==> src/rtl/frame_capture_pkg.sv <==
// Shared types and constants for the frame capture sink.
// FRAME_CAPTURE_CHECKSUM_EN (in the top) enables the per-frame pixel checksum.
package frame_capture_pkg;

  localparam int CSUM_W         = 32;
  localparam int PIX_DEPTH_DEF  = 8;
  localparam int ADDR_W_DEF     = 26;

  typedef enum logic [2:0] {
    IDLE    = 3'd0,
    ARM     = 3'd1,
    CAPTURE = 3'd2,
    DRAIN   = 3'd3,
    DONE    = 3'd4
  } state_e;

  typedef logic [3*PIX_DEPTH_DEF-1:0] pixel_t;

  typedef struct packed {
    logic [ADDR_W_DEF-1:0] addr;
    pixel_t                data;
  } fifo_entry_t;

  // A request for zero frames behaves like a request for one.
  function automatic logic [7:0] frames_target(input logic [7:0] n);
    return (n == 8'd0) ? 8'd1 : n;
  endfunction

endpackage

==> src/rtl/frame_capture_fifo.sv <==
// Synchronous first-word-fall-through FIFO: rdata_o shows the head entry
// whenever empty_o is low. A push on a full FIFO is accepted if a pop happens in the same cycle.
module frame_capture_fifo #(
  parameter int DATA_W = 50,
  parameter int DEPTH  = 16
) (
  input  logic              clk,
  input  logic              rst,
  input  logic              push_i,
  input  logic [DATA_W-1:0] wdata_i,
  input  logic              pop_i,
  output logic [DATA_W-1:0] rdata_o,
  output logic              full_o,
  output logic              empty_o
);

  localparam int PTR_W = $clog2(DEPTH);

  logic [DATA_W-1:0] mem_q [DEPTH];
  logic [PTR_W:0]    wr_ptr_q, wr_ptr_d;
  logic [PTR_W:0]    rd_ptr_q, rd_ptr_d;
  logic              do_push;
  logic              do_pop;

  // Pointers carry one extra wrap bit to tell full from empty.
  assign empty_o = (wr_ptr_q == rd_ptr_q);
  assign full_o  = (wr_ptr_q[PTR_W] != rd_ptr_q[PTR_W]) &&
                   (wr_ptr_q[PTR_W-1:0] == rd_ptr_q[PTR_W-1:0]);

  assign do_pop  = pop_i && !empty_o;
  assign do_push = push_i && (!full_o || do_pop);

  assign rdata_o = mem_q[rd_ptr_q[PTR_W-1:0]];

  always_comb begin
    wr_ptr_d = wr_ptr_q;
    rd_ptr_d = rd_ptr_q;
    if (do_push) wr_ptr_d = wr_ptr_q + (PTR_W+1)'(1);
    if (do_pop)  rd_ptr_d = rd_ptr_q + (PTR_W+1)'(1);
  end

  always_ff @(posedge clk) begin
    if (rst) begin
      wr_ptr_q <= '0;
      rd_ptr_q <= '0;
    end else begin
      wr_ptr_q <= wr_ptr_d;
      rd_ptr_q <= rd_ptr_d;
    end
  end

  always_ff @(posedge clk) begin
    if (do_push) mem_q[wr_ptr_q[PTR_W-1:0]] <= wdata_i;
  end

endmodule

==> src/rtl/frame_capture.sv <==
// Raster-stream sink: captures whole frames' active pixels into a linear store.
// Define FRAME_CAPTURE_CHECKSUM_EN to build the per-frame {r,g,b} checksum.
module frame_capture
  import frame_capture_pkg::*;
#(
  parameter int P_IMGDEPTH = 8,
  parameter int WIDTH      = 400,
  parameter int HEIGHT     = 300,
  parameter int H_DISP     = 320,
  parameter int V_DISP     = 240,
  parameter int FIFO_DEPTH = 16,
  parameter int ADDR_W     = 26
) (
  input  logic                         clk,
  input  logic                         rst,
  input  logic                         start,
  input  logic [7:0]                   num_frames,
  input  logic [$clog2(WIDTH+1)-1:0]   h_count_in,
  input  logic [$clog2(HEIGHT+1)-1:0]  v_count_in,
  input  logic [P_IMGDEPTH-1:0]        r_in,
  input  logic [P_IMGDEPTH-1:0]        g_in,
  input  logic [P_IMGDEPTH-1:0]        b_in,
  output logic                         wr_valid,
  input  logic                         wr_ready,
  output logic [ADDR_W-1:0]            wr_addr,
  output logic [3*P_IMGDEPTH-1:0]      wr_data,
  output logic                         busy,
  output logic                         done,
  output logic                         overflow,
  output logic [7:0]                   frame_cnt,
  output logic [CSUM_W-1:0]            frame_sum,
  output logic                         frame_sum_valid,
  output state_e                       dbg_state_o
);

  localparam int HC_W  = $clog2(WIDTH+1);
  localparam int VC_W  = $clog2(HEIGHT+1);
  localparam int PIX_W = 3*P_IMGDEPTH;

  typedef struct packed {
    logic [ADDR_W-1:0] addr;
    logic [PIX_W-1:0]  data;
  } entry_t;

  logic [HC_W-1:0]   h1_q;
  logic [VC_W-1:0]   v1_q;
  logic [PIX_W-1:0]  pix1_q;
  logic              active1, sof1, eof1;

  state_e            state_q, state_d;
  logic [7:0]        frame_cnt_q, frame_cnt_d;
  logic [7:0]        target_q, target_d;
  logic [ADDR_W-1:0] addr_q, addr_d;
  logic              overflow_q, overflow_d;
  logic              clear_run, cap_en, frame_end;

  logic              capture_px, push, pop, drop;
  logic              fifo_full, fifo_empty;
  entry_t            push_entry, head_entry;

  // S1: one register stage on the incoming raster.
  always_ff @(posedge clk) begin
    if (rst) begin
      h1_q   <= '0;
      v1_q   <= '0;
      pix1_q <= '0;
    end else begin
      h1_q   <= h_count_in;
      v1_q   <= v_count_in;
      pix1_q <= {r_in, g_in, b_in};
    end
  end

  assign active1 = (h1_q < HC_W'(H_DISP)) && (v1_q < VC_W'(V_DISP));
  assign sof1    = (h1_q == '0) && (v1_q == '0);
  assign eof1    = (h1_q == HC_W'(WIDTH-1)) && (v1_q == VC_W'(HEIGHT-1));
  assign frame_end = (state_q == CAPTURE) && eof1;

  always_comb begin
    state_d     = state_q;
    frame_cnt_d = frame_cnt_q;
    target_d    = target_q;
    clear_run   = 1'b0;
    cap_en      = 1'b0;
    unique case (state_q)
      IDLE, DONE: begin
        if (start) begin
          state_d     = ARM;
          clear_run   = 1'b1;
          frame_cnt_d = '0;
          target_d    = frames_target(num_frames);
        end
      end
      // The frame-start pixel itself is captured on the ARM->CAPTURE cycle.
      ARM: begin
        if (sof1) begin
          state_d = CAPTURE;
          cap_en  = 1'b1;
        end
      end
      CAPTURE: begin
        cap_en = 1'b1;
        if (frame_end) begin
          frame_cnt_d = frame_cnt_q + 8'd1;
          if (frame_cnt_d == target_q) state_d = DRAIN;
        end
      end
      DRAIN: begin
        if (fifo_empty) state_d = DONE;
      end
      default: state_d = IDLE;
    endcase
  end

  // Write port: wr_valid is high whenever the FIFO holds an entry; the head
  // entry (wr_addr/wr_data) stays put until the cycle wr_valid && wr_ready,
  // which is the only event that retires it. wr_ready may stay low forever.
  assign capture_px = cap_en && active1;
  assign pop        = wr_valid && wr_ready;
  assign push       = capture_px && (!fifo_full || pop);
  assign drop       = capture_px && fifo_full && !pop;

  // Dropped pixels still consume an address so later pixels land correctly.
  always_comb begin
    addr_d     = addr_q;
    overflow_d = overflow_q | drop;
    if (clear_run) begin
      addr_d     = '0;
      overflow_d = 1'b0;
    end else if (capture_px) begin
      addr_d = addr_q + ADDR_W'(1);
    end
  end

  always_ff @(posedge clk) begin
    if (rst) begin
      state_q     <= IDLE;
      frame_cnt_q <= '0;
      target_q    <= '0;
      addr_q      <= '0;
      overflow_q  <= 1'b0;
    end else begin
      state_q     <= state_d;
      frame_cnt_q <= frame_cnt_d;
      target_q    <= target_d;
      addr_q      <= addr_d;
      overflow_q  <= overflow_d;
    end
  end

  assign push_entry = '{addr: addr_q, data: pix1_q};

  frame_capture_fifo #(
    .DATA_W ($bits(entry_t)),
    .DEPTH  (FIFO_DEPTH)
  ) u_fifo (
    .clk     (clk),
    .rst     (rst),
    .push_i  (push),
    .wdata_i (push_entry),
    .pop_i   (pop),
    .rdata_o (head_entry),
    .full_o  (fifo_full),
    .empty_o (fifo_empty)
  );

  assign wr_valid    = !fifo_empty;
  assign wr_addr     = head_entry.addr;
  assign wr_data     = head_entry.data;
  assign busy        = (state_q == ARM) || (state_q == CAPTURE) || (state_q == DRAIN);
  assign done        = (state_q == DONE);
  assign overflow    = overflow_q;
  assign frame_cnt   = frame_cnt_q;
  assign dbg_state_o = state_q;

`ifdef FRAME_CAPTURE_CHECKSUM_EN
  logic [CSUM_W-1:0] sum_q, sum_d, sum_acc;
  logic [CSUM_W-1:0] frame_sum_q;
  logic              frame_sum_valid_q;

  // Dropped pixels are summed too: the checksum describes the source frame.
  assign sum_acc = sum_q + (capture_px ? CSUM_W'(pix1_q) : '0);

  always_comb begin
    sum_d = sum_acc;
    if (clear_run || frame_end) sum_d = '0;
  end

  always_ff @(posedge clk) begin
    if (rst) begin
      sum_q             <= '0;
      frame_sum_q       <= '0;
      frame_sum_valid_q <= 1'b0;
    end else begin
      sum_q             <= sum_d;
      frame_sum_valid_q <= frame_end;
      if (frame_end) frame_sum_q <= sum_acc;
    end
  end

  assign frame_sum       = frame_sum_q;
  assign frame_sum_valid = frame_sum_valid_q;
`else
  assign frame_sum       = '0;
  assign frame_sum_valid = 1'b0;
`endif

endmodule

==> config.mk <==
export PLATFORM = ihp-sg13g2
export DESIGN_NAME = frame_capture
export DESIGN_NICKNAME = d
export VERILOG_FILES = /design/src/rtl/frame_capture_pkg.sv /design/src/rtl/frame_capture_fifo.sv /design/src/rtl/frame_capture.sv
export SDC_FILE = /design/constraint.sdc
export NUM_CORES = 1
export LEC_CHECK = 0
export ABC_AREA = 0
export BUFFER_PORTS_ARGS = -buffer_cell sg13g2_buf_2
export CORE_UTILIZATION = 55
export DETAILED_ROUTE_END_ITERATION = 10
export HOLD_SLACK_MARGIN = 0.06
export PLACE_DENSITY = 0.78
export SLEW_MARGIN = 10
export SYNTH_ARGS = -nofsm -noshare
export SYNTH_HDL_FRONTEND = slang
export SYNTH_SLANG_ARGS = --single-unit
==> constraint.sdc <==
create_clock -name clk -period 1.5 [get_ports clk]
set_input_delay 0.3 -clock clk [delete_from_list [all_inputs] [get_ports clk]]
set_output_delay 0.3 -clock clk [all_outputs]
set_load 0.02 [all_outputs]
==> Flow_metrics.wiki, run 1 <==
{| class="wikitable"
! Metric !! Value
|-
| Result of the run || complete, but fails checks
|-
| Violated checks || fanout limit, setup timing
|-
| Global-route wire length before repair || 220000 um
|-
| Synth Cell Area || 0.0783 mm2
|-
| Clock tree from TritonCTS || built
|-
| Maximum number of pins on one net before global-route repair || 17
|-
| Ratio of final minimum period to clock period || 1.26
|-
| Final setup violation count || 855
|-
| Final setup slack of the worst path || -0.386 ns
|-
| Total power draw || 59100 uW
|-
| Layout-stage area growth over the synthesis result || 31.0%
|-
| Critical Path Fanout Max || 8
|-
| GP Congestion || 0.515
|-
| CTS Sinks || 902
|-
| Post-Place Cell Area || 0.0865 mm2
|-
| Type of the worst setup path || flop to output port
|-
| Area fraction of the dominant cell type after synthesis || 0.564
|-
| Fin crit period || 1.89 ns
|-
| Arrival time at the worst endpoint || 1.59 ns
|-
| Peak ir drop on the vdd network || 12900 uV
|-
| Max-slew violation count || 0
|-
| Post-DP HPWL || 96200 um
|-
| Max Buffers Root-to-Sink || 4
|-
| Slew HR || 0.878
|-
| Final Hold Violating Endpoints || 0
|-
| Area taken by flip-flops and latches || 0.0442 mm2
|-
| Core Footprint || 0.141 mm2
|-
| Cell depth of the worst hold path || 4
|-
| Fill count || 4835
|-
| Via count of the first global-routing pass || 27.6k
|-
| WL per Instance || 38.8 um
|-
| Total Routing Usage GR || 0.111
|-
| Inserted Clock Buffers || 162
|-
| Antenna violations before repair || 0
|-
| Clock transition at the registers of the reported paths || 0.03 ns
|-
| Number of ports placed on the die boundary || 152
|-
| Drt first pass iters || 5
|-
| DIE AREA || 0.170 mm2
|-
| H-tree depth || 5
|-
| Post-synthesis sequential area ratio || 0.564
|-
| Clk Latency, worst-skew pair || 0.41 ns
|-
| Maximum clock frequency || 530 MHz
|-
| Endpoint type of the worst setup path || output port
|-
| Cells after Synth || 2700
|-
| Setup skew after layout || 0.0149 ns
|-
| Actual slew at the worst max-slew pin || 0.306 ns
|-
| Die span in y || 412 um
|-
| RSZ-0062 raised after global routing || yes
|-
| Type of element launching the critical path || flop
|-
| Most common cell after layout, fill and taps aside || tiehi
|-
| Overflow after GRT || 0
|-
| Number of rows created at floorplan || 99
|-
| Required time reported for the critical path endpoint || 1.20 ns
|-
| Cell type with the highest aggregate area in the netlist || dfrbpq_1
|-
| Fraction of final layout cells with drive strength greater than 1 || 0.162
|-
| Most frequent cells in the layout || tiehi (902), dfrbpq_1 (894), mux2_1 (807)
|-
| Flip-flop and latch count after synthesis || 902
|-
| Antenna fix cells || 0
|-
| Power per standard cell area || 576 mW/mm2
|-
| Starting density of the core || 0.556
|-
| DRC errors left || 0
|-
| Utilization of the core after routing || 0.728
|-
| Cell types occupying the most area after synthesis || dfrbpq_1 (56%), mux2_1 (19%), mux4_1 (12%)
|-
| Total of buffers placed on input and output ports || 118
|-
| Total leakage power || 3.49 uW
|-
| ANT nets after route || 0
|-
| Synth Warn # || 1
|-
| Number of DRC markers after the initial detailed-route iteration || 1867
|-
| Area used by multi-input combinational logic || 0.0279 mm2
|-
| Placed insts || 3857
|-
| Synthesized area divided by synthesized cell count || 29.0 um2
|-
| Area of all placed cells without fillers || 0.103 mm2
|-
| Total via count in the routed design || 26.9k
|-
| Worst min path class || input pin to flop
|-
| Max-fanout violation count || 1
|-
| Library cells used by synthesis || 38
|-
| Die Span X || 412 um
|-
| R2R depth || 10
|-
| Final #Nets || 4250
|-
| Max-cap violation count || 0
|-
| Via-to-Cell Ratio || 6.39
|-
| Clock Root Buffer || buf_16
|-
| Overall routed net length || 163000 um
|-
| Number of well taps || 0
|-
| Cell Count, Final, Fillers Out || 4210
|}
path summary, 6_finish.rpt:
check                      from             endpoint  slack (ns)
max                        flop          wr_addr[15]       -0.39
min                       start       dbg_state_o[2]        0.15
max reg2reg             v1_q[1]  u_fifo.mem_q[0][18]       -0.22
min reg2reg  u_fifo.mem_q[2][6]   u_fifo.mem_q[2][6]        0.31
synthesized netlist by cell type (all sizes together):
| library cell | n |
|---|---|
| nand4 | 41 |
| buf | 359 |
| xor2 | 3 |
| tiehi | 1 |
| and4 | 7 |
| nor4 | 8 |
| nand3 | 19 |
| or4 | 3 |
| tielo | 1 |
| nor2 | 22 |
| xnor2 | 15 |
| dfrbpq | 902 |
| nor3 | 8 |
| nor2b | 59 |
| nand2b | 4 |
| or3 | 22 |
| a21oi | 46 |
| mux4 | 250 |
| or2 | 3 |
| and3 | 8 |
| nand3b | 2 |
| o21ai | 40 |
| inv | 11 |
| a21o | 11 |
| and2 | 15 |
| mux2 | 807 |
| nand2 | 31 |
| a221oi | 2 |
state kept, by name, summed over array words and instances, names as in the netlist, named ones only:
register,count
u_fifo.mem_q,800
addr_q,26
pix1_q,24
h1_q,9
v1_q,9
frame_cnt,8
target_q,8
u_fifo.rd_ptr_q,5
u_fifo.wr_ptr_q,5
dbg_state_o,3
overflow,1
through the flow:
stage                     setup WS [ns]  hold WS [ns]  TNS, ns
final                            -0.386         0.150   -98.98
after global placement           -0.291         0.299   -43.98
after floorplan                  0.0121         0.285        0
after global routing             -0.509         0.119  -167.13
after detailed placement         -0.345         0.307   -55.43
after CTS                        -0.416        0.0807   -67.35
worst max-delay path, cell delays in order, from the launching register on:
cell and delay [ns]:
dfrbpq_2 0.23, buf_8 0.12, buf_16 0.10, buf_1 0.10, mux4_1 0.24, mux4_1 0.27
buf_8 0.11
kinds of logic after synthesis:
| family | after synthesis | share of synthesized area |
|---|---|---|
| other | 2 | 0.000185 |
| buffers and inverters | 370 | 0.0799 |
| AO/OA/AOI/OAI | 99 | 0.0122 |
| AND/OR/NAND/NOR | 252 | 0.0318 |
| flip-flops | 902 | 0.564 |
| XOR/XNOR | 18 | 0.00333 |
| multiplexers | 1057 | 0.308 |
area by class of cell:
| type | count | share of cell area |
|---|---|---|
| clock buffer | 177 | 0.0782 |
| clock inverter | 1 | 0.0000707 |
| inverter | 11 | 0.000583 |
| multi-input combinational | 1426 | 0.272 |
| sequential | 902 | 0.431 |
| tie | 935 | 0.0661 |
| timing repair buffer | 758 | 0.152 |
per-layer routing:
metal	vias to the layer above	global-route usage	wire, um
Metal1	12900	-	-
Metal2	13100	0.278	91300
Metal3	819	0.171	65300
Metal4	18	0.00294	6600
Metal5	-	0	178
where the power goes:
group / total, uW / switching [uW] / internal, uW
clock: 25200 / 8060 / 17200
sequential: 32800 / 62.4 / 32700
combinational: 1090 / 698 / 392
total: 59100 / 8820 / 50300
repair_timing:
action / in CTS / in global routing
setup endpoints to repair: 801 / 886
hold buffers: 50 / 0
hold endpoints to repair: 50 / 0
gates resized for setup: 355 / 152
cloned: 0 / 0
pin swaps: 12 / 13
setup buffers: 94 / 49
Power figures use the tool's default switching activity.
==> inputs of run 2 (changes only) <==
TNS_END_PERCENT = 1   (was not set)
==> Flow_metrics.wiki, run 2 (synthesized netlist as in run 1, its figures left out) <==
{| class="wikitable"
! Metric !! Value
|-
| Max-slew violation count || 0
|-
| Max Buffers Root-to-Sink || 4
|-
| Total via count in the routed design || 24.3k
|-
| Result of the run || complete, but fails checks
|-
| Post-DP HPWL || 96200 um
|-
| Maximum clock frequency || 544 MHz
|-
| Core Footprint || 0.141 mm2
|-
| Number of well taps || 0
|-
| Routed length on Metal2 || 73900 um
|-
| Fill count || 5579
|-
| Area used by multi-input combinational logic || 0.0279 mm2
|-
| Area taken by flip-flops and latches || 0.0442 mm2
|-
| ANT nets after route || 0
|-
| Setup skew after layout || 0.0117 ns
|-
| Total of buffers placed on input and output ports || 118
|-
| Critical Path Fanout Max || 7
|-
| Final Hold Violating Endpoints || 0
|-
| Violated checks || fanout limit, setup timing
|-
| Arrival time at the worst endpoint || 1.54 ns
|-
| Endpoint type of the worst setup path || output port
|-
| Clock transition at the registers of the reported paths || 0.02 ns
|-
| Slew HR || 0.834
|-
| Flip-flop count of the largest register after layout || 800
|-
| GP Congestion || 0.515
|-
| Inserted Clock Buffers || 162
|-
| Number of rows created at floorplan || 99
|-
| Clock Root Buffer || buf_16
|-
| Via-to-Cell Ratio || 5.92
|-
| Drt first pass iters || 5
|-
| Antenna fix cells || 0
|-
| Most common cell after layout, fill and taps aside || tiehi
|-
| Type of the worst setup path || flop to output port
|-
| Starting density of the core || 0.556
|-
| Crit Reg-Reg Startpoint || h1_q[2]
|-
| Antenna violations before repair || 0
|-
| Placed insts || 3857
|-
| Total leakage power || 3.64 uW
|-
| Utilization of the core after routing || 0.686
|-
| Cell Count, Final, Fillers Out || 4106
|-
| Required time reported for the critical path endpoint || 1.20 ns
|-
| Max-cap violation count || 0
|-
| Peak ir drop on the vdd network || 13100 uV
|-
| CTS Sinks || 902
|-
| Maximum number of pins on one net before global-route repair || 17
|-
| Startpoint of the lowest-slack hold path || start
|-
| End point of the most critical hold path || dbg_state_o[2]
|-
| Clock tree from TritonCTS || built
|-
| Metal3 layer wire length in the routed design || 60300 um
|-
| Layout-stage area growth over the synthesis result || 23.4%
|-
| H-tree depth || 5
|-
| Cell depth of the worst hold path || 4
|-
| Fraction of final layout cells with drive strength greater than 1 || 0.146
|-
| Global-route wire length before repair || 204000 um
|-
| Overall routed net length || 136000 um
|-
| Total Routing Usage GR || 0.102
|-
| Final #Nets || 4146
|-
| Worst min path class || input pin to flop
|-
| Number of ports placed on the die boundary || 152
|-
| Reg-to-reg slack, setup || -0.29 ns
|-
| Ratio of final minimum period to clock period || 1.23
|-
| Final setup violation count || 751
|-
| Via count of the first global-routing pass || 26.7k
|-
| Type of element launching the critical path || flop
|-
| Max-fanout violation count || 1
|-
| Worst hold margin || 0.151 ns
|-
| Total power draw || 58700 uW
|-
| Overflow after GRT || 0
|-
| Fin crit period || 1.84 ns
|-
| WL per Instance || 33.0 um
|-
| RSZ-0062 raised after global routing || yes
|-
| Actual slew at the worst max-slew pin || 0.416 ns
|-
| DRC errors left || 0
|-
| Final setup slack of the worst path || -0.338 ns
|-
| Number of DRC markers after the initial detailed-route iteration || 1049
|-
| Die span in y || 412 um
|-
| DR WL Metal4 || 1470 um
|-
| Most frequent cells in the layout || tiehi (902), dfrbpq_1 (895), mux2_1 (807)
|-
| Power per standard cell area || 607 mW/mm2
|-
| DIE AREA || 0.170 mm2
|-
| Reg-to-Reg End || u_fifo.mem_q[6][0]
|-
| Clk Latency, worst-skew pair || 0.41 ns
|-
| Die Span X || 412 um
|-
| R2R depth || 8
|}
run 2: area by class of cell:
cell class | count | share of cell area
flip-flops and latches | 902 | 0.457
multi-input cells | 1426 | 0.288
repair buffers | 654 | 0.101
clock buffers | 177 | 0.0830
tie cells | 935 | 0.0702
inverters | 11 | 0.000619
clock inverters | 1 | 0.0000750
run 2: metrics by stage:
stage	setup WS, ns	cell area [um2]	TNS (ns)
6_report	-0.338	96700	-67.91
5_1_grt	-0.465	96700	-157.60
4_1_cts	-0.417	96300	-62.35
3_5_place_dp	-0.345	86500	-55.43
3_3_place_gp	-0.291	86500	-43.98
2_1_floorplan	0.0121	85100	0
run 2: routing by layer:
metal / vias to the layer above / share of wire / track usage
Metal1: 12700 / - / -
Metal2: 11300 / 0.54 / 0.249
Metal3: 270 / 0.44 / 0.165
Metal4: 0 / 0.011 / 0.000613
Metal5: - / 0 / 0
run 2: critical path, cell delays in order (launching register included):
cell      delay [ns]
dfrbpq_2        0.22
buf_8           0.11
buf_16          0.09
buf_8           0.10
mux4_1          0.25
mux4_1          0.24
buf_2           0.12
run 2: power by group:
group / internal, uW / switching, uW
sequential: 32700 / 60.1
combinational: 354 / 627
clock: 17200 / 7810
total: 50200 / 8490
run 2: repair_timing:
item | CTS | global route
endpoints found under the setup margin | 801 | 863
setup buffers | 9 | 12
hold buffers | 50 | 0
pin swaps | 7 | 8
hold endpoints to repair | 50 | 0
gates resized for setup | 93 | 34
run 2: worst max-delay path by stage:
stage | endpoint | depth (start not counted) | start
6_report | wr_data[6] | 6 | flop
5_1_grt | wr_data[4] | 6 | flop
2_1_floorplan | u_fifo.mem_q[5][0] | 10 | dbg_state_o[1]
3_3_place_gp | u_fifo.mem_q[6][3] | 8 | h1_q[7]
4_1_cts | wr_data[17] | 6 | flop
3_5_place_dp | u_fifo.mem_q[6][3] | 8 | dbg_state_o[0]
==> inputs of run 3 (changes only) <==
CORE_MARGIN = 20   (was not set)
PLACE_DENSITY = not set   (was 0.78)
PLACE_DENSITY_LB_ADDON = 0.12   (was not set)
==> Flow_metrics.wiki, run 3 (synthesized netlist as in run 1, its figures left out) <==
{| class="wikitable"
! Metric !! Value
|-
| Maximum clock frequency || 524 MHz
|-
| Type of element launching the critical path || flop
|-
| Total Routing Usage GR || 0.107
|-
| Placed insts || 3898
|-
| DRC errors left || 0
|-
| Actual slew at the worst max-slew pin || 0.379 ns
|-
| DIE AREA || 0.174 mm2
|-
| Area taken by flip-flops and latches || 0.0442 mm2
|-
| Number of ports placed on the die boundary || 152
|-
| Metal4 Resource Use GR || 0.00183
|-
| Worst min path class || input pin to flop
|-
| Final setup slack of the worst path || -0.409 ns
|-
| Cell Count, Final, Fillers Out || 4142
|-
| Post-DP HPWL || 108000 um
|-
| Total leakage power || 3.61 uW
|-
| Type of the worst setup path || flop to output port
|-
| Arrival time at the worst endpoint || 1.61 ns
|-
| Number of rows created at floorplan || 99
|-
| Antenna violations before repair || 0
|-
| Final setup violation count || 797
|-
| Max-slew violation count || 0
|-
| Slew HR || 0.849
|-
| Number of DRC markers after the initial detailed-route iteration || 939
|-
| Clock tree from TritonCTS || built
|-
| GR Util Metal3 || 0.169
|-
| Fin crit period || 1.91 ns
|-
| Violated checks || fanout limit, setup timing
|-
| Number of well taps || 0
|-
| GP Congestion || 0.500
|-
| Die span in y || 417 um
|-
| Sequence of cells on the critical path || buf_16, buf_2, buf_1, mux4_1, mux4_1, buf_2
|-
| Clock transition at the registers of the reported paths || 0.02 ns
|-
| Reg-to-Reg End || u_fifo.mem_q[4][29]
|-
| Most common cell after layout, fill and taps aside || tiehi
|-
| Max-fanout violation count || 1
|-
| Required time reported for the critical path endpoint || 1.20 ns
|-
| Core Footprint || 0.141 mm2
|-
| Drt first pass iters || 5
|-
| Total via count in the routed design || 24.6k
|-
| Number of buffer and inverter stages on the critical path || 4
|-
| ANT nets after route || 0
|-
| Via-to-Cell Ratio || 5.93
|-
| Family with the most delay on the worst path || buffers and inverters
|-
| Global-route wire length before repair || 215000 um
|-
| Most frequent cells in the layout || tiehi (902), dfrbpq_1 (893), mux2_1 (807)
|-
| Ratio of final minimum period to clock period || 1.27
|-
| Cell depth of the worst hold path || 4
|-
| Clock Root Buffer || buf_16
|-
| Maximum number of pins on one net before global-route repair || 17
|-
| Fraction of final layout cells with drive strength greater than 1 || 0.148
|-
| Top Usage Layer GRT || Metal2
|-
| Peak ir drop on the vdd network || 14100 uV
|-
| WL per Instance || 35.1 um
|-
| End point of the most critical hold path || dbg_state_o[2]
|-
| CP max-delay cell || dfrbpq_2
|-
| Layout-stage area growth over the synthesis result || 23.9%
|-
| Inserted Clock Buffers || 162
|-
| Final #Nets || 4182
|-
| Antenna fix cells || 0
|-
| Metal2 usage in global routing || 0.265
|-
| Startpoint of the lowest-slack hold path || start
|-
| Total power draw || 58700 uW
|-
| Flip-flop count of the largest register after layout || 800
|-
| CTS Sinks || 902
|-
| Max-cap violation count || 0
|-
| Max Buffers Root-to-Sink || 4
|-
| Final Hold Violating Endpoints || 0
|-
| Area used by multi-input combinational logic || 0.0279 mm2
|-
| Total of buffers placed on input and output ports || 118
|-
| Overflow after GRT || 0
|-
| R2R depth || 8
|-
| Endpoint type of the worst setup path || output port
|-
| Power per standard cell area || 605 mW/mm2
|-
| Via count of the first global-routing pass || 27.1k
|-
| Reg-to-reg slack, setup || -0.24 ns
|-
| Crit path largest cell delay || 0.22 ns
|-
| Overall routed net length || 145000 um
|-
| Result of the run || complete, but fails checks
|-
| Die Span X || 417 um
|-
| Critical Path Fanout Max || 8
|-
| Setup skew after layout || 0.00992 ns
|-
| Clk Latency, worst-skew pair || 0.41 ns
|-
| H-tree depth || 5
|-
| RSZ-0062 raised after global routing || yes
|-
| Starting density of the core || 0.556
|-
| Crit Reg-Reg Startpoint || h1_q[7]
|-
| Fill count || 5652
|}
## run 3: cell types whose count changed in the layout (fill, tap and decap cells not counted), moves of 2 or more
cell / change
buf_16: -4
buf_1: +24
dfrbpq_1: -2
buf_4: -6
dfrbpq_2: +2
buf_2: +6
buf_8: +15
## run 3: cell type report
cell class	instances	share of cell area
repair buffers	690	0.104
flip-flops and latches	902	0.455
multi-input cells	1426	0.288
tie cells	935	0.0699
inverters	11	0.000617
clock inverters	1	0.0000748
clock buffers	177	0.0827
## run 3: per-stage QoR
stage | setup TNS [ns] | hold slack [ns] | setup slack [ns] | instance area, um2 | utilization
after global placement | -88.84 | 0.298 | -0.280 | 86800 | 0.616
final | -86.88 | 0.149 | -0.409 | 97000 | 0.688
after global routing | -208.38 | 0.0989 | -0.554 | 97000 | 0.688
after floorplan | 0 | 0.285 | 0.0121 | 85100 | -
after detailed placement | -93.32 | 0.310 | -0.312 | 86800 | 0.616
after CTS | -107.30 | 0.0608 | -0.490 | 96600 | 0.685
## run 3: worst min-delay path: cells and delay by family
kind | cells | cell delay (ns)
buffers and inverters | 2 | 0.13
AO/OA/AOI/OAI | 1 | 0.05
AND/OR/NAND/NOR | 1 | 0.04
## run 3: routing by layer
metal   up-vias  wire length, um
Metal5        -               22
Metal3      301            62400
Metal2    11400            80900
Metal1    12800                -
Metal4        6             1930
## run 3: how the worst max path moves through the flow
stage                               end           start  cells past startpoint
floorplan            u_fifo.mem_q[5][0]  dbg_state_o[1]                     10
global placement    u_fifo.mem_q[4][31]  dbg_state_o[0]                      8
detailed placement  u_fifo.mem_q[4][28]         h1_q[6]                      8
CTS                         wr_data[15]            flop                      7
global route                 wr_data[2]            flop                      7
finish                      wr_data[23]            flop                      6
## run 3: repair_timing
item,4_1_cts,5_1_grt
gates resized for setup,101,38
endpoints found under the setup margin,847,873
pin swaps,12,14
setup buffers,7,8
hold buffers,50,1
endpoints found under the hold margin,50,1
## run 3: report_power, final
| group | internal (uW) | switching (uW) |
|---|---|---|
| sequential | 32700 | 60.5 |
| combinational | 365 | 648 |
| clock | 17200 | 7770 |
